===== src/rtl/serdes_pkg.sv =====
// serdes_pkg: shared FSM states, training word and nibble-alignment helper for the serial receive path
package serdes_pkg;
  typedef enum logic [2:0] {ST_IDLE, ST_CAL, ST_SETTLE, ST_SEARCH, ST_LOCKED} state_t;
  localparam logic [63:0] TRAIN_PATTERN = 64'hF0E1_D2C3_B4A5_9687;
  function automatic logic [63:0] nib_align(input logic [127:0] cat, input logic [3:0] ofs);
    return cat[{ofs, 2'b00} +: 64];
  endfunction
endpackage


===== src/rtl/nib_aligner.sv =====
// nib_aligner: previous-word register, 16:1 nibble mux and registered aligned-word output
module nib_aligner
  import serdes_pkg::*;
(
  input  logic        clk,
  input  logic        rst,
  input  logic [63:0] i_word,
  input  logic        i_vld,
  input  logic [3:0]  i_ofs,
  input  logic        i_keep,
  output logic [63:0] o_aligned,
  output logic [63:0] o_aword,
  output logic        o_aword_vld
);
  logic [63:0] r_prev;
  logic [63:0] r_aword;
  logic        r_aword_vld;
  logic        w_cap;
  assign o_aligned   = nib_align({r_prev, i_word}, i_ofs);
  assign w_cap       = i_vld & i_keep;
  assign o_aword     = r_aword;
  assign o_aword_vld = r_aword_vld;
  // aligned word is held between strobes only while lock persists
  always_ff @(posedge clk) begin
    if (rst) begin
      r_prev      <= '0;
      r_aword     <= '0;
      r_aword_vld <= 1'b0;
    end else begin
      r_prev      <= i_vld ? i_word : r_prev;
      r_aword     <= w_cap ? o_aligned : (i_keep ? r_aword : '0);
      r_aword_vld <= w_cap;
    end
  end
endmodule


===== src/rtl/serial_align_ctrl.sv =====
// serial_align_ctrl: IODELAY calibration, nibble-offset search, lock tracking and stream realignment
module serial_align_ctrl
  import serdes_pkg::*;
#(
  parameter int CAL_CYC    = 16,
  parameter int SETTLE_CYC = 256,
  parameter int MATCH_NEED = 8,
  parameter int LOSS_LIM   = 4,
  parameter int MAX_SWEEP  = 4
) (
  input  logic        CLKS,
  input  logic        RSTS,
  input  logic        START,
  input  logic        TRAIN,
  input  logic [63:0] WORD,
  input  logic        WORD_VLD,
  output logic        PHY_INIT,
  output logic        LOCKED,
  output logic [3:0]  ALIGN,
  output logic [63:0] AWORD,
  output logic        AWORD_VLD,
  output logic        CAL_FAIL
);
  localparam int CW = $clog2(CAL_CYC + 1);
  localparam int SW_ = $clog2(SETTLE_CYC + 1);
  localparam int MW = $clog2(MATCH_NEED + 1);
  localparam int LW = $clog2(LOSS_LIM + 1);
  localparam int PW = $clog2(MAX_SWEEP + 1);
  state_t        r_state, w_state;
  logic [CW-1:0] r_ccnt, w_ccnt;
  logic [SW_-1:0] r_scnt, w_scnt;
  logic [MW-1:0] r_mcnt, w_mcnt;
  logic [LW-1:0] r_lcnt, w_lcnt;
  logic [PW-1:0] r_sweep, w_sweep;
  logic [3:0]    r_align, w_align;
  logic          r_fail, w_fail;
  logic          w_step;
  logic          w_keep;
  logic          w_match;
  logic [63:0]   w_aligned;
  nib_aligner u_aligner (
    .clk        (CLKS),
    .rst        (RSTS),
    .i_word     (WORD),
    .i_vld      (WORD_VLD),
    .i_ofs      (r_align),
    .i_keep     (w_keep),
    .o_aligned  (w_aligned),
    .o_aword    (AWORD),
    .o_aword_vld(AWORD_VLD)
  );
  assign w_match  = w_aligned == TRAIN_PATTERN;
  assign w_keep   = (r_state == ST_LOCKED) && (w_state == ST_LOCKED);
  assign PHY_INIT = r_state == ST_CAL;
  assign LOCKED   = r_state == ST_LOCKED;
  assign ALIGN    = r_align;
  assign CAL_FAIL = r_fail;
  always_comb begin
    w_state = r_state;
    w_ccnt  = '0;
    w_scnt  = '0;
    w_mcnt  = r_mcnt;
    w_lcnt  = '0;
    w_sweep = r_sweep;
    w_fail  = r_fail;
    w_step  = 1'b0;
    case (r_state)
      ST_IDLE: w_state = ST_CAL;
      ST_CAL: begin
        w_ccnt  = (r_ccnt == CW'(CAL_CYC - 1)) ? '0 : r_ccnt + 1'b1;
        w_state = (r_ccnt == CW'(CAL_CYC - 1)) ? ST_SETTLE : ST_CAL;
      end
      ST_SETTLE: begin
        w_mcnt  = '0;
        w_scnt  = (r_scnt == SW_'(SETTLE_CYC - 1)) ? '0 : r_scnt + 1'b1;
        w_state = (r_scnt == SW_'(SETTLE_CYC - 1)) ? ST_SEARCH : ST_SETTLE;
      end
      ST_SEARCH: begin
        if (WORD_VLD && w_match) begin
          w_mcnt = r_mcnt + 1'b1;
          if (w_mcnt == MW'(MATCH_NEED)) begin
            w_state = ST_LOCKED;
            w_sweep = '0;
          end
        end else if (WORD_VLD) begin
          w_mcnt = '0;
          w_step = 1'b1;
          // offset wrap closes one sweep; too many sweeps forces recalibration
          if (r_align == 4'hF) begin
            w_sweep = (r_sweep == PW'(MAX_SWEEP - 1)) ? '0 : r_sweep + 1'b1;
            w_fail  = r_fail | (r_sweep == PW'(MAX_SWEEP - 1));
            w_state = (r_sweep == PW'(MAX_SWEEP - 1)) ? ST_CAL : ST_SEARCH;
          end
        end
      end
      ST_LOCKED: begin
        w_lcnt  = !TRAIN ? '0 : (!WORD_VLD ? r_lcnt : (w_match ? '0 : r_lcnt + 1'b1));
        w_state = (w_lcnt == LW'(LOSS_LIM)) ? ST_CAL : ST_LOCKED;
      end
      default: w_state = ST_IDLE;
    endcase
    if (!START) begin
      w_state = ST_IDLE;
      w_sweep = '0;
    end
    w_align = (w_state == ST_SEARCH || w_state == ST_LOCKED) ? r_align + {3'b000, w_step} : 4'h0;
  end
  always_ff @(posedge CLKS) begin
    if (RSTS) begin
      r_state <= ST_IDLE;
      r_ccnt  <= '0;
      r_scnt  <= '0;
      r_mcnt  <= '0;
      r_lcnt  <= '0;
      r_sweep <= '0;
      r_align <= '0;
      r_fail  <= 1'b0;
    end else begin
      r_state <= w_state;
      r_ccnt  <= w_ccnt;
      r_scnt  <= w_scnt;
      r_mcnt  <= w_mcnt;
      r_lcnt  <= w_lcnt;
      r_sweep <= w_sweep;
      r_align <= w_align;
      r_fail  <= w_fail;
    end
  end
endmodule


===== config.mk =====
export PLATFORM = ihp-sg13g2
export DESIGN_NAME = serial_align_ctrl
export DESIGN_NICKNAME = d
export VERILOG_FILES = /design/src/rtl/serdes_pkg.sv /design/src/rtl/nib_aligner.sv /design/src/rtl/serial_align_ctrl.sv
export SDC_FILE = /design/constraint.sdc
export NUM_CORES = 1
export LEC_CHECK = 0
export ABC_AREA = 0
export BUFFER_PORTS_ARGS = -buffer_cell sg13g2_buf_2
export CAP_MARGIN = 25
export CORE_MARGIN = 24
export CORE_UTILIZATION = 45
export CTS_CLUSTER_DIAMETER = 200
export DETAILED_ROUTE_END_ITERATION = 10
export PLACE_DENSITY = 0.67
export SETUP_SLACK_MARGIN = 0.3
export SYNTH_ARGS = -nofsm -noshare
export SYNTH_HDL_FRONTEND = slang
export SYNTH_SLANG_ARGS = --single-unit

===== constraint.sdc =====
create_clock -name CLKS -period 2.5 [get_ports CLKS]
set_clock_uncertainty 0.15 [all_clocks]
set_input_delay 0.375 -clock CLKS [delete_from_list [all_inputs] [get_ports CLKS]]
set_output_delay 0.375 -clock CLKS [all_outputs]
set_load 0.01 [all_outputs]

After elaboration in Yosys (flattened, before gate mapping)
Cells that the tools add are included.
{"block": "classes", "add_sub_neg": 6, "n_eq_ne": 16, "n_shift": 1, "muxes": 26, "bitwise_logic": 8, "n_reduce_logical": 15}
{"cell": "64-bit 2-to-1 mux", "count": 2}
{"cell": "128-bit by 7-bit variable part select with 64-bit output", "count": 1}
{"cell": "64-bit equality test (second input constant)", "count": 1}
{"cell": "3-bit 2-to-1 mux", "count": 14}
{"cell": "3-bit case mux with 5 select lines", "count": 1}
{"cell": "3-bit by 2-bit equality test with 1-bit output (second input constant)", "count": 4}
{"cell": "9-bit by 1-bit adder with 9-bit output (second input constant)", "count": 1}
{"cell": "3-bit equality test (second input constant)", "count": 3}
{"cell": "9-bit by 8-bit equality test with 1-bit output (second input constant)", "count": 1}
{"cell": "4-bit equality test (second input constant)", "count": 2}
{"cell": "4-bit 2-to-1 mux", "count": 2}
{"cell": "4-bit case mux with 2 select lines", "count": 1}
{"cell": "4-bit AND reduction", "count": 2}
{"cell": "3-bit by 1-bit adder with 3-bit output (second input constant)", "count": 2}
{"cell": "1-bit NOT", "count": 6}
{"cell": "2-bit nonzero test", "count": 3}
{"cell": "2-bit OR reduction", "count": 3}
{"cell": "3-bit OR reduction", "count": 2}
{"cell": "5-bit by 1-bit adder with 5-bit output (second input constant)", "count": 1}
{"cell": "5-bit by 4-bit equality test with 1-bit output (second input constant)", "count": 1}
{"cell": "4-bit by 1-bit adder with 4-bit output", "count": 1}
{"cell": "4-bit by 1-bit adder with 4-bit output (second input constant)", "count": 1}
{"cell": "1-bit 2-to-1 mux", "count": 4}
{"cell": "2-bit 2-to-1 mux", "count": 2}
{"cell": "10 further kinds", "count": 11}
{"block": "word_totals", "ff_bits": 161, "output_inout_bits": 72, "elab_cells": 83}

Longest topological paths before layout
Gate-level depths: netlist of the first run.
{"block": "logic_depth", "depth_word": 13, "mapped_depth": 15, "mapped_depth_nobuf": 9}

Cells and area by module
From an unflattened synthesis of the first run, not the netlist that was laid out.
{"block": "hier_totals", "cells_unflattened": 1373, "hier_area_um2": 22328.6}
{"module": "nib_aligner", "n_inst": 1, "cells_per_inst": 1152, "area_each_um2": 18877.7, "seq_area_each_um2": 6123.6}
{"module": "serial_align_ctrl", "n_inst": 1, "cells_per_inst": 221, "area_each_um2": 3450.9, "seq_area_each_um2": 1567.6}

Least setup slack after synthesis of the first run
OpenSTA, ideal clock, no wires.
{"block": "synth_path", "path_type": "flip-flop to flip-flop", "start": "register r_align[0] (netlist: ALIGN[0])", "end": "register r_sweep[1]", "setup_time_ns": 0.138, "arrival_ns": 1.972, "slack_ns": 0.240, "stages_incl_launch_ff": 14, "period_less_slack_ns": 2.260, "path_cell_list": "dfrbpq_1 > buf_8 > buf_16 > buf_8 > mux4_1 > mux2_1 > mux2_1 > nor4_1 > nand4_1 > nor4_2 > and3_1 > buf_2 > mux2_1 > a221oi_1"}
{"block": "synth_via", "elab_chain_len": 5, "elab_cells_between_ends": 9, "cone_classes": "3 x eq/ne; 1 x shift; 1 x mux; 4 x reduce/logical"}
{"element": "start, declared", "line_no": "serial_align_ctrl.sv:35", "source": "logic [3:0] r_align, w_align;"}
{"element": "start signal, assigned", "line_no": "serial_align_ctrl.sv:125", "source": "r_align <= w_align;"}
{"element": "128-bit by 7-bit variable part select with 64-bit output", "line_no": "serdes_pkg.sv:6", "source": "return cat[{ofs, 2'b00} +: 64];"}
{"element": "64-bit equality test", "line_no": "serial_align_ctrl.sv:52", "source": "assign w_match = w_aligned == TRAIN_PATTERN;"}
{"element": "1-bit logical AND", "line_no": "serial_align_ctrl.sv:79", "source": "if (WORD_VLD && w_match) begin"}
{"element": "2-bit by 1-bit != test with 1-bit output (no source line) / 2-bit nonzero test (equally long branches)"}
{"element": "4-bit AND reduction (no source line)"}
{"element": "end signal, assigned", "line_no": "serial_align_ctrl.sv:124", "source": "r_sweep <= w_sweep;"}
{"element": "end, declared", "line_no": "serial_align_ctrl.sv:34", "source": "logic [PW-1:0] r_sweep, w_sweep;"}
Parallel ways exist; a longest one is shown, timed or not.
A chain may end at the register's enable or synchronous reset.

Worst setup path in the final report of the first run
{"block": "layout_path", "start": "register r_align[0] (netlist: ALIGN[0])", "end": "register u_aligner.r_aword[42] (netlist: u_aligner.o_aword[42])"}
{"block": "layout_via", "elab_chain_len": 13, "elab_cells_between_ends": 19, "cone_classes": "5 x eq/ne; 1 x shift; 10 x mux; 1 x bitwise; 2 x reduce/logical"}
{"element": "128-bit by 7-bit variable part select with 64-bit output", "line_no": "serdes_pkg.sv:6"}
{"element": "64-bit equality test", "line_no": "serial_align_ctrl.sv:52"}
{"element": "3-bit 2-to-1 mux (3 in a row)", "line_no": "serial_align_ctrl.sv:97", "source": "w_lcnt = !TRAIN ? '0 : (!WORD_VLD ? r_lcnt : (w_match ? '0 : r_lcnt + 1'b1));"}
{"element": "3-bit equality test", "line_no": "serial_align_ctrl.sv:98", "source": "w_state = (w_lcnt == LW'(LOSS_LIM)) ? ST_CAL : ST_LOCKED;"}
{"element": "3-bit 2-to-1 mux", "line_no": "serial_align_ctrl.sv:98"}
{"element": "3-bit case mux with 5 select lines", "line_no": "serial_align_ctrl.sv:67", "source": "case (r_state)"}
{"element": "3-bit 2-to-1 mux", "line_no": "serial_align_ctrl.sv:102", "source": "if (!START) begin"}
{"element": "3-bit equality test", "line_no": "serial_align_ctrl.sv:53", "source": "assign w_keep = (r_state == ST_LOCKED) && (w_state == ST_LOCKED);"}
{"element": "1-bit logical AND", "line_no": "serial_align_ctrl.sv:53"}
{"element": "1-bit bitwise AND", "line_no": "nib_aligner.sv:20", "source": "assign w_cap = i_vld & i_keep;"}
{"element": "2-bit != test (no source line) / 64-bit 2-to-1 mux (equally long branches)"}
{"element": "end signal, assigned", "line_no": "nib_aligner.sv:31", "source": "r_aword <= w_cap ? o_aligned : (i_keep ? r_aword : '0);"}
{"element": "end, declared", "line_no": "nib_aligner.sv:16", "source": "logic [63:0] r_aword;"}
Parallel ways exist; a longest one is shown, timed or not.

==> flow_summary.yaml, run 1 <==
finish:
  drive_gt1_share_pct: 18.9
  nets: 1834
  finish.cell_count_without_fillers: 1767
  post-route-cell-area_um2: 27400
  antennaDiodeCount: 0
  syn_to_final_growth_pct: 31.1
critical_path:
  path_max_fanout: 8
  path_class: "register to register"
  cp.required_ps: 2590
  cpMostUsedCell: "sg13g2_buf_1"
  worstSetupEndpointType: "register"
  cp_slowest_stage_delay_ps: 230
  regToRegSetupSlack_ps: -10
  worst-endpoint-arrival_ps: 2600
  cpMaxStageDelayCell: "sg13g2_mux4_1"
  worstSetupStartpointType: "register"
clock_network:
  clock_tree_from_tritoncts: "built"
  cts_hold_buffers: 0
  total_clock_buffers_created_by_cts: 49
  max-clock-path-buffers: 3
  cts.sinks: 157
  clkSlewWorstSetupHoldPaths_ps: 30
  ctsRootBufferMaster: "sg13g2_buf_8"
  worst_skew_pair.late_latency_ps: 380
  cts-htree-levels: 5
timing:
  maxSlewViolCount: 0
  fin_hold_ws_ps: 38.0
  slew_headroom_pct: 86.4
  timing.final.setup_violations: 3
  hold_viol: 0
  layout_worst_path_cycle_share_pct: 100
  grt_setup_unrepaired: "true"
  worst_slew_pin_slew_ps: 341
  layout_setup_ws_ps: -10.8
  achievable-frequency_ghz: 0.398
  drv_fanout: 1
  fin_tns_setup_ps: -23.1
  final.min_clock_period_ps: 2510
global_routing:
  initial_antenna_violation_count: 0
  grt_max_degree: 17
  number_of_global_route_vias_before_repair: 11300
  grt_pass1_wl_um: 85900
  gr-total-overflow: 0
  grtUsageTotal_pct: 10.9
synthesis:
  synth_flop_cell: "sg13g2_dfrbpq_1"
  post_synth_design_cell_area_um2: 20900
  netlist-cell-type-count: 36
  synth_cells: 1200
  synth_seq_area_share_pct: 36.8
  ys_warn_count: 1
  ys_ff_latch: 157
  syn_avg_cell_area_um2: 17.4
route:
  postRouteAntennaNets: 0
  via_density_per_instance: 6.44
  routed_metal2_length_um: 27400
  drtIter0Drc: 824
  metal3_length_um: 27200
  drt-pass1-iter-count: 5
  wl_per_cell_um: 33.2
  via_count: 11400
  drt_drc_violations_left: 0
  metal4_wirelength_um: 4020
  routed_wl_um: 58600
power_and_ir_drop:
  share_of_total_power_in_combinational_logic_pct: 7.6
  power_density_of_the_placed_cells_nw_per_um2: 250
  share_clk_of_total_power_pct: 41.2
  p_sw_share_pct: 18.5
  power.static_leakage_nw: 1330
  power.share.sequential_pct: 51.2
  power_spent_charging_and_discharging_nets_mw: 1.27
  power.ir.vdd_worst_v: 0.00460
  internal_power_mw: 5.58
floorplanning:
  boundaryPins: 141
  design.die.area_um2: 69500
  placement_rows: 56
  die_height_um: 264
  n_tap_cell: 0
  design.core.area_um2: 45600
  width_of_the_die_um: 264
  initial_core_util_pct: 45.9
job:
  timing.max_cap.violations: 0
placement:
  io_buffers: 140
  placed_cells_incl_taps: 1664
  post_placement_cell_area_um2: 24700
  worst_slack_at_placement_ps: -249
  gp_congestion: 0.572
  place.detailed.hpwl_um: 47200
hold_path:
  min_path_type: "input port to register"
outcome:
  status: "finished, violations left"
  violations: "fanout limit, setup timing"
-- kinds of logic after synthesis --
family	share of synthesized area [%]
other	0.0347
AO/OA/AOI/OAI	9.55
AND/OR/NAND/NOR	19.8
buffers and inverters	6.12
flip-flops	36.8
multiplexers	26.8
XOR/XNOR	0.971
-- metal layers --
layer | share of wire, % | global-route usage [%]
Metal5 | 0.024 | 0
Metal4 | 6.9 | 0.680
Metal2 | 47 | 26.1
Metal3 | 46 | 17.9
-- flip-flops by register name (all words and copies together), names as in the netlist --
| signal | count |
|---|---|
| u_aligner.o_aword | 64 |
| r_sweep | 3 |
| r_ccnt | 5 |
| ALIGN | 4 |
| r_state | 3 |
| u_aligner.r_prev | 60 |
| r_lcnt | 3 |
| r_mcnt | 4 |
| CAL_FAIL | 1 |
| u_aligner.o_aword_vld | 1 |
| r_scnt | 9 |
-- cells in the final DEF (no fill, tap or decap), types with 61 or more instances in the layout --
master	synthesis	final
sg13g2_buf_1	56	234
sg13g2_nand2_1	228	227
sg13g2_buf_2	18	175
sg13g2_tiehi	1	157
sg13g2_dfrbpq_1	157	155
sg13g2_a21oi_1	116	110
sg13g2_mux4_1	103	103
sg13g2_mux2_1	93	80
sg13g2_o21ai_1	74	74
sg13g2_nor2_1	80	61
-- through the flow --
step           power (mW)  util, %
4_1_cts              6.84     59.2
5_1_grt              7.03     60.1
6_report             6.85     60.1
2_1_floorplan        3.79        -
3_3_place_gp         4.01     54.1
3_5_place_dp         4.02     54.1
-- Yosys cell counts (all sizes together), types with 17 or more instances --
cell type / n / area [um2]
mux2: 93 / 1690
nor2b: 21 / 191
and2: 31 / 281
dfrbpq: 157 / 7690
a21oi: 116 / 1050
a22oi: 17 / 184
nor2: 80 / 581
inv: 28 / 154
nand2: 229 / 1670
o21ai: 74 / 671
nor3: 21 / 198
mux4: 103 / 3920
buf: 100 / 1130
nand3: 28 / 254
-- power groups by stage --
stage	Clock, mW	Combinational [mW]	Sequential, mW
after global placement	0	0.479	3.53
after floorplan	0	0.275	3.51
after detailed placement	0	0.484	3.54
after CTS	2.84	0.496	3.51
final	2.82	0.519	3.51
after global routing	2.96	0.560	3.51
-- worst max-delay path, delay by kind of cell (launching register included) --
kind	cells	cell delay, ps
mux	1	230
compound gates	3	250
flops	1	210
buf+inv	20	1450
simple gates	1	80
-- path summary, 6_finish.rpt --
| kind | startpoint | end | depth (start not counted) |
|---|---|---|---|
| min | RSTS | r_mcnt[0]$_SDFFE_PP0P_ | 2 |
| max reg2reg | ALIGN[0]$_SDFF_PP0_ | u_aligner.o_aword[42]$_SDFFE_PP0P_ | 25 |
| min reg2reg | r_ccnt[4]$_SDFF_PP0_ | r_ccnt[4]$_SDFF_PP0_ | 2 |
| max | ALIGN[0]$_SDFF_PP0_ | u_aligner.o_aword[42]$_SDFFE_PP0P_ | 25 |
-- repair_timing --
| action | in CTS | in global routing |
|---|---|---|
| setup buffers | 34 | 16 |
| endpoints found under the setup margin | 83 | 83 |
| pin swaps | 56 | 24 |
| gates resized for setup | 74 | 34 |
-- cell type report --
| type | count | area [um2] |
|---|---|---|
| fillers | 2344 | 18200 |
| multi-input cells | 914 | 12200 |
| flip-flops and latches | 157 | 7690 |
| repair buffers | 458 | 4740 |
| clock buffers | 50 | 1510 |
| tie cells | 157 | 1140 |
| inverters | 28 | 160 |
| clock inverters | 3 | 16.3 |
Note: power is estimated with default switching activity, not from simulation.
==> run 2, diff against run 1 <==
--- a/config.mk
+++ b/config.mk
@@ -16,4 +16,5 @@
 export SETUP_SLACK_MARGIN = 0.3
 export SYNTH_ARGS = -nofsm -noshare
 export SYNTH_HDL_FRONTEND = slang
+export SYNTH_HIERARCHICAL = 1
 export SYNTH_SLANG_ARGS = --single-unit
==> flow_summary.yaml, run 2 <==
route:
  drt-pass1-iter-count: 5
  drt_drc_violations_left: 0
  drtIter0Drc: 1271
  routed_wl_um: 72800
  via_count: 14300
  via_density_per_instance: 6.36
  postRouteAntennaNets: 0
  wl_per_cell_um: 32.4
floorplanning:
  placement_rows: 58
  n_tap_cell: 0
  width_of_the_die_um: 271
  design.die.area_um2: 73300
  initial_core_util_pct: 45.7
  boundaryPins: 141
  design.core.area_um2: 48800
  die_height_um: 271
timing:
  final.min_clock_period_ps: 3220
  grt_setup_unrepaired: "true"
  hold_viol: 0
  timing.final.setup_violations: 83
  drv_fanout: 1
  layout_worst_path_cycle_share_pct: 129
  achievable-frequency_ghz: 0.311
  layout_setup_ws_ps: -717
  worst_slew_pin_slew_ps: 298
  maxSlewViolCount: 0
  slew_headroom_pct: 88.1
synthesis:
  yosys-mux-area-fraction_pct: 25.0
  synth_compound_area_share_pct: 13.1
  netlist_top_cells_area: "sg13g2_dfrbpq_1 34%, sg13g2_mux4_1 13%, sg13g2_mux2_1 12%"
  ys_warn_count: 4
  synth_seq_area_share_pct: 34.4
  netlist-cell-type-count: 40
  synth_cells: 1373
  syn_avg_cell_area_um2: 16.3
  synthDominantCellAreaShare_pct: 34.4
  area_fraction_in_and_or_nand_and_nor_cells_after_synthesis_pct: 19.9
  ys_ff_latch: 157
  combinational_family_with_the_most_area_after_synthesis: "multiplexers"
  synthMostInstantiatedCell: "sg13g2_nand2_1"
  synth.top_cells.by_count: "241 x sg13g2_nand2_1, 157 x sg13g2_dfrbpq_1, 148 x sg13g2_mux2_1, 139 x sg13g2_a21oi_1, 80 x sg13g2_a22oi_1"
  yosys.area.top_type: "sg13g2_dfrbpq_1"
  synthXorXnorAreaFrac_pct: 1.11
  synth_flop_cell: "sg13g2_dfrbpq_1"
  post_synth_design_cell_area_um2: 22300
critical_path:
  path_class: "register to register"
  number_of_buffer_and_inverter_instances_along_the_worst_setup_path: 7
  critPathTopFamily: "simple AND/OR/NAND/NOR gates"
  critical_path.cell_chain: "buf_1 -> buf_8 -> buf_8 -> mux2_1 -> mux2_2 -> and2_1 -> a21oi_1 -> o21ai_1 -> or2_1 -> nor4_2 -> and4_1 -> nand3_1 -> a21oi_2 -> nand3b_1 -> buf_8 -> buf_2 -> nor3_2 -> buf_8 -> buf_1 -> a22oi_1 -> nand3_1"
  cp.required_ps: 2600
  cpMaxStageDelayCell: "sg13g2_dfrbpq_2"
  worst-endpoint-arrival_ps: 3320
  path_max_fanout: 7
  cpMostUsedCell: "sg13g2_buf_8"
  cp_slowest_stage_delay_ps: 260
  worstSetupEndpointType: "register"
  worstSetupStartpointType: "register"
finish:
  post-route-util_pct: 64.8
  area_of_the_multi_input_gates_um2: 13400
  filler_cell_count: 2468
  nets: 2312
  syn_to_final_growth_pct: 41.7
  layout_common_cells: "471 x sg13g2_buf_1, 230 x sg13g2_nand2_1, 219 x sg13g2_buf_2"
  antennaDiodeCount: 0
  final-seq-area_um2: 7690
  layout_commonest_cell: "sg13g2_buf_1"
  largest_reg_flops: 64
  drive_gt1_share_pct: 19.3
power_and_ir_drop:
  power.ir.vdd_worst_v: 0.0101
  power_density_of_the_placed_cells_nw_per_um2: 220
  power.static_leakage_nw: 1310
clock_network:
  total_clock_buffers_created_by_cts: 49
  worst_skew_pair.late_latency_ps: 380
  ctsRootBufferMaster: "sg13g2_buf_8"
  clock_tree_from_tritoncts: "built"
  cts_hold_buffers: 0
  cts.sinks: 157
  cts-htree-levels: 5
  clkSlewWorstSetupHoldPaths_ps: 30
  max-clock-path-buffers: 3
global_routing:
  gr-total-overflow: 0
  grtUsageTotal_pct: 12.8
  globalRoutemetal2Util_pct: 30.1
  global_route.peak_usage_layer: "Metal2"
  number_of_global_route_vias_before_repair: 13900
  grt_pass1_wl_um: 106000
  grt_max_degree: 17
  initial_antenna_violation_count: 0
  gr-usage-metal4_pct: 1.56
  gr-usage-metal3_pct: 20.4
placement:
  io_buffers: 140
  worst_slack_at_placement_ps: -457
  gp_congestion: 0.564
  place.detailed.hpwl_um: 57600
outcome:
  violations: "fanout limit, setup timing"
  status: "finished, violations left"
job:
  timing.max_cap.violations: 0
hold_path:
  min_path_type: "input port to register"
run 2: cell types whose count changed in the layout (fill, tap and decap cells not counted), moves of 43 or more:
cell	delta
sg13g2_mux2_1	+58
sg13g2_buf_1	+237
sg13g2_buf_2	+44
sg13g2_a22oi_1	+63
sg13g2_buf_8	+43
run 2: per-stage QoR:
step	power [mW]	cells	setup TNS, ps	cell area, um2	hold slack (ps)
global placement	4.09	2084	-20400	28400	111
finish	6.97	2246	-46740	31600	38.9
CTS	6.94	2223	-21210	31300	8.73
global route	7.17	2246	-53650	31600	19.0
floorplan	3.80	1528	-2470	23800	99.5
detailed placement	4.10	2084	-24050	28400	114
run 2: layout make-up:
type                       count  share of cell area, %
tie                          157                   3.60
sequential                   157                   24.3
clock inverter                 3                 0.0516
inverter                      18                  0.378
clock buffer                  51                   4.80
timing repair buffer         785                   24.5
multi-input combinational   1075                   42.4
run 2: logic make-up after synthesis:
logic type | after synthesis
other cells | 2
mux | 225
flops | 157
simple gates | 533
xor+xnor | 17
buf+inv | 139
compound gates | 300
run 2: path summary, 6_finish.rpt:
kind / startpoint / to / slack, ps / depth (start not counted)
worst max register to register: ALIGN[3]$_SDFF_PP0_ / u_aligner/o_aword[39]$_SDFFE_PP0P_ / -720 / 21
worst min register to register: r_sweep[2]$_SDFFE_PP0P_ / r_sweep[2]$_SDFFE_PP0P_ / 120 / 2
worst max-delay path: ALIGN[3]$_SDFF_PP0_ / u_aligner/o_aword[39]$_SDFFE_PP0P_ / -720 / 21
worst min-delay path: TRAIN / r_lcnt[2]$_SDFF_PP0_ / 40 / 3
run 2: worst reg2reg max path, stage delays in order, from the launching register on:
cell and delay, ps:
sg13g2_dfrbpq_2 260, sg13g2_buf_1 140, sg13g2_buf_8 100, sg13g2_buf_8 80, sg13g2_mux2_1 180, sg13g2_mux2_2 190
sg13g2_and2_1 100, sg13g2_a21oi_1 90, sg13g2_o21ai_1 90, sg13g2_or2_1 150, sg13g2_nor4_2 210, sg13g2_and4_1 250
sg13g2_nand3_1 170, sg13g2_a21oi_2 100, sg13g2_nand3b_1 160, sg13g2_buf_8 130, sg13g2_buf_2 80, sg13g2_nor3_2 140
sg13g2_buf_8 120, sg13g2_buf_1 70, sg13g2_a22oi_1 80, sg13g2_nand3_1 60
run 2: timing repair:
| item | in CTS | in global routing |
|---|---|---|
| endpoints found under the setup margin | 83 | 83 |
| pin swaps | 96 | 27 |
| gates resized for setup | 103 | 35 |
| setup buffers | 85 | 23 |
run 2: per-layer routing:
layer,share of wire [%],routed length [um],vias to the layer above
Metal5,0.28,202,-
Metal4,9.7,7060,22
Metal2,46,33300,6618
Metal1,-,-,6763
Metal3,44,32200,879
run 2: where the power goes:
part / total [mW] / switching [mW] / internal, mW
combinational: 0.641 / 0.361 / 0.280
clock: 2.83 / 0.915 / 1.91
sequential: 3.50 / 0.0361 / 3.46
total: 6.97 / 1.31 / 5.65
==> run 3, diff against run 2 <==
--- a/config.mk
+++ b/config.mk
@@ -8,7 +8,7 @@
 export ABC_AREA = 0
 export BUFFER_PORTS_ARGS = -buffer_cell sg13g2_buf_2
 export CAP_MARGIN = 25
-export CORE_MARGIN = 24
+export CORE_MARGIN = 17
 export CORE_UTILIZATION = 45
 export CTS_CLUSTER_DIAMETER = 200
 export DETAILED_ROUTE_END_ITERATION = 10
==> flow_summary.yaml, run 3 (synthesis gave the netlist of run 2 again) <==
timing:
  achievable-frequency_ghz: 0.335
  layout_setup_ws_ps: -484
  fin_hold_ws_ps: 49.1
  slew_headroom_pct: 85.5
  hold_viol: 0
  layout_worst_path_cycle_share_pct: 119
  fin_tns_setup_ps: -33660
  final.min_clock_period_ps: 2980
  drv_fanout: 1
  maxSlewViolCount: 0
  worst_slew_pin_slew_ps: 364
  timing.final.setup_violations: 83
  grt_setup_unrepaired: "true"
floorplanning:
  initial_core_util_pct: 45.8
  boundaryPins: 141
  die_height_um: 257
  design.die.area_um2: 65900
  width_of_the_die_um: 257
  n_tap_cell: 0
  placement_rows: 58
  design.core.area_um2: 48700
route:
  routed_wl_um: 71200
  via_density_per_instance: 6.28
  postRouteAntennaNets: 0
  drt_drc_violations_left: 0
  routed_metal2_length_um: 33300
  wl_per_cell_um: 31.2
  highest-signal-layer: "Metal5"
  drtIter0Drc: 1384
  drt-pass1-iter-count: 5
  via_count: 14300
  metal3_length_um: 31200
  metal4_wirelength_um: 6730
clock_network:
  max-clock-path-buffers: 3
  total_clock_buffers_created_by_cts: 49
  clkSlewWorstSetupHoldPaths_ps: 30
  cts-htree-levels: 5
  clock_tree_from_tritoncts: "built"
  ctsRootBufferMaster: "sg13g2_buf_8"
  cts.sinks: 157
  worst_skew_pair.late_latency_ps: 390
global_routing:
  grt_max_degree: 17
  number_of_global_route_vias_before_repair: 13800
  grt_pass1_wl_um: 103000
  gr-total-overflow: 0
  initial_antenna_violation_count: 0
  grtUsageTotal_pct: 13.8
placement:
  place.detailed.hpwl_um: 56500
  io_buffers: 140
  gp_congestion: 0.572
power_and_ir_drop:
  power.share.sequential_pct: 50.1
  power.static_leakage_nw: 1290
  p_sw_share_pct: 19.0
  design_power_total_mw: 6.98
  power_density_of_the_placed_cells_nw_per_um2: 217
  share_of_total_power_in_combinational_logic_pct: 9.2
  power_spent_charging_and_discharging_nets_mw: 1.32
  share_clk_of_total_power_pct: 40.6
  internal_power_mw: 5.65
  power.ir.vdd_worst_v: 0.00565
finish:
  largest_reg_flops: 64
  syn_to_final_growth_pct: 43.8
  layout_commonest_cell: "sg13g2_buf_1"
  antennaDiodeCount: 0
  post-route-util_pct: 65.9
  layout_common_cells: "496 x sg13g2_buf_1, 229 x sg13g2_nand2_1, 223 x sg13g2_buf_2"
  nets: 2349
  drive_gt1_share_pct: 20.5
critical_path:
  worstSetupEndpointType: "register"
  path_max_fanout: 8
  worstSetupStartpointType: "register"
  path_class: "register to register"
  cp.required_ps: 2610
  worst-endpoint-arrival_ps: 3090
job:
  timing.max_cap.violations: 0
outcome:
  status: "finished, violations left"
  violations: "fanout limit, setup timing"
hold_path:
  min_path_type: "input port to register"
[run 3: cell count changes in the layout (fill, tap and decap cells not counted), sizes merged]
cell / change
dlygate4sd3: +3
buf: +34
[run 3: power groups by stage]
stage,sequential (mW),clock [mW],combinational (mW)
after global routing,3.50,2.97,0.690
after floorplan,3.51,0,0.295
final,3.50,2.84,0.644
after CTS,3.50,2.85,0.601
after detailed placement,3.53,0,0.586
after global placement,3.52,0,0.576
[run 3: worst paths after layout]
check                          start                          endpoint  slack [ps]  cells after the start
max              ALIGN[1]$_SDFF_PP0_             r_state[2]$_SDFF_PP0_        -480                     22
min                          WORD[3]  u_aligner/r_prev[3]$_SDFFE_PP0P_          50                      3
max reg2reg      ALIGN[1]$_SDFF_PP0_             r_state[2]$_SDFF_PP0_        -480                     22
min reg2reg  r_sweep[2]$_SDFFE_PP0P_           r_sweep[2]$_SDFFE_PP0P_         130                      2
[run 3: worst max-delay path: stages, from the launching register on]
cell             delay, ps
sg13g2_dfrbpq_2        290
sg13g2_buf_8           130
sg13g2_buf_8            70
sg13g2_buf_16           70
sg13g2_buf_16           70
sg13g2_mux4_1          270
sg13g2_o21ai_1         140
sg13g2_a21oi_2          90
sg13g2_nor4_2          190
sg13g2_and2_1          150
sg13g2_and4_1          190
sg13g2_nand3_1         150
sg13g2_buf_1           110
sg13g2_buf_1            60
sg13g2_buf_1            70
sg13g2_buf_1            70
sg13g2_buf_1            80
sg13g2_a22oi_1         140
sg13g2_buf_1           120
sg13g2_buf_1            70
sg13g2_buf_2            70
sg13g2_buf_2            60
sg13g2_buf_1            60
[run 3: what timing repair did]
item,in CTS,in global routing
setup endpoints to repair,83,83
gates resized for setup,102,73
pin swaps,83,62
endpoints found under the hold margin,3,4
setup buffers,71,51
hold buffers,1,2
[run 3: final cells by class]
cell class,instances,area (um2)
inverters,18,136
flip-flops and latches,157,7690
fillers,2389,16600
repair buffers,822,8090
clock inverters,3,16.3
clock buffers,51,1520
tie cells,157,1140
multi-input cells,1075,13500
[run 3: routing by layer]
metal / track usage, % / vias to the layer above
Metal5: 0 / -
Metal2: 33.4 / 6631
Metal1: - / 6850
Metal3: 22.0 / 857
Metal4: 1.09 / 4
[run 3: per-stage QoR]
stage                     cell area (um2)  setup WS [ps]  cells
after floorplan                     23800          -92.4   1528
after global placement              28500           -366   2101
after detailed placement            28500           -810   2104
after CTS                           31200           -341   2230
after global routing                32100           -614   2283
final                               32100           -484   2283
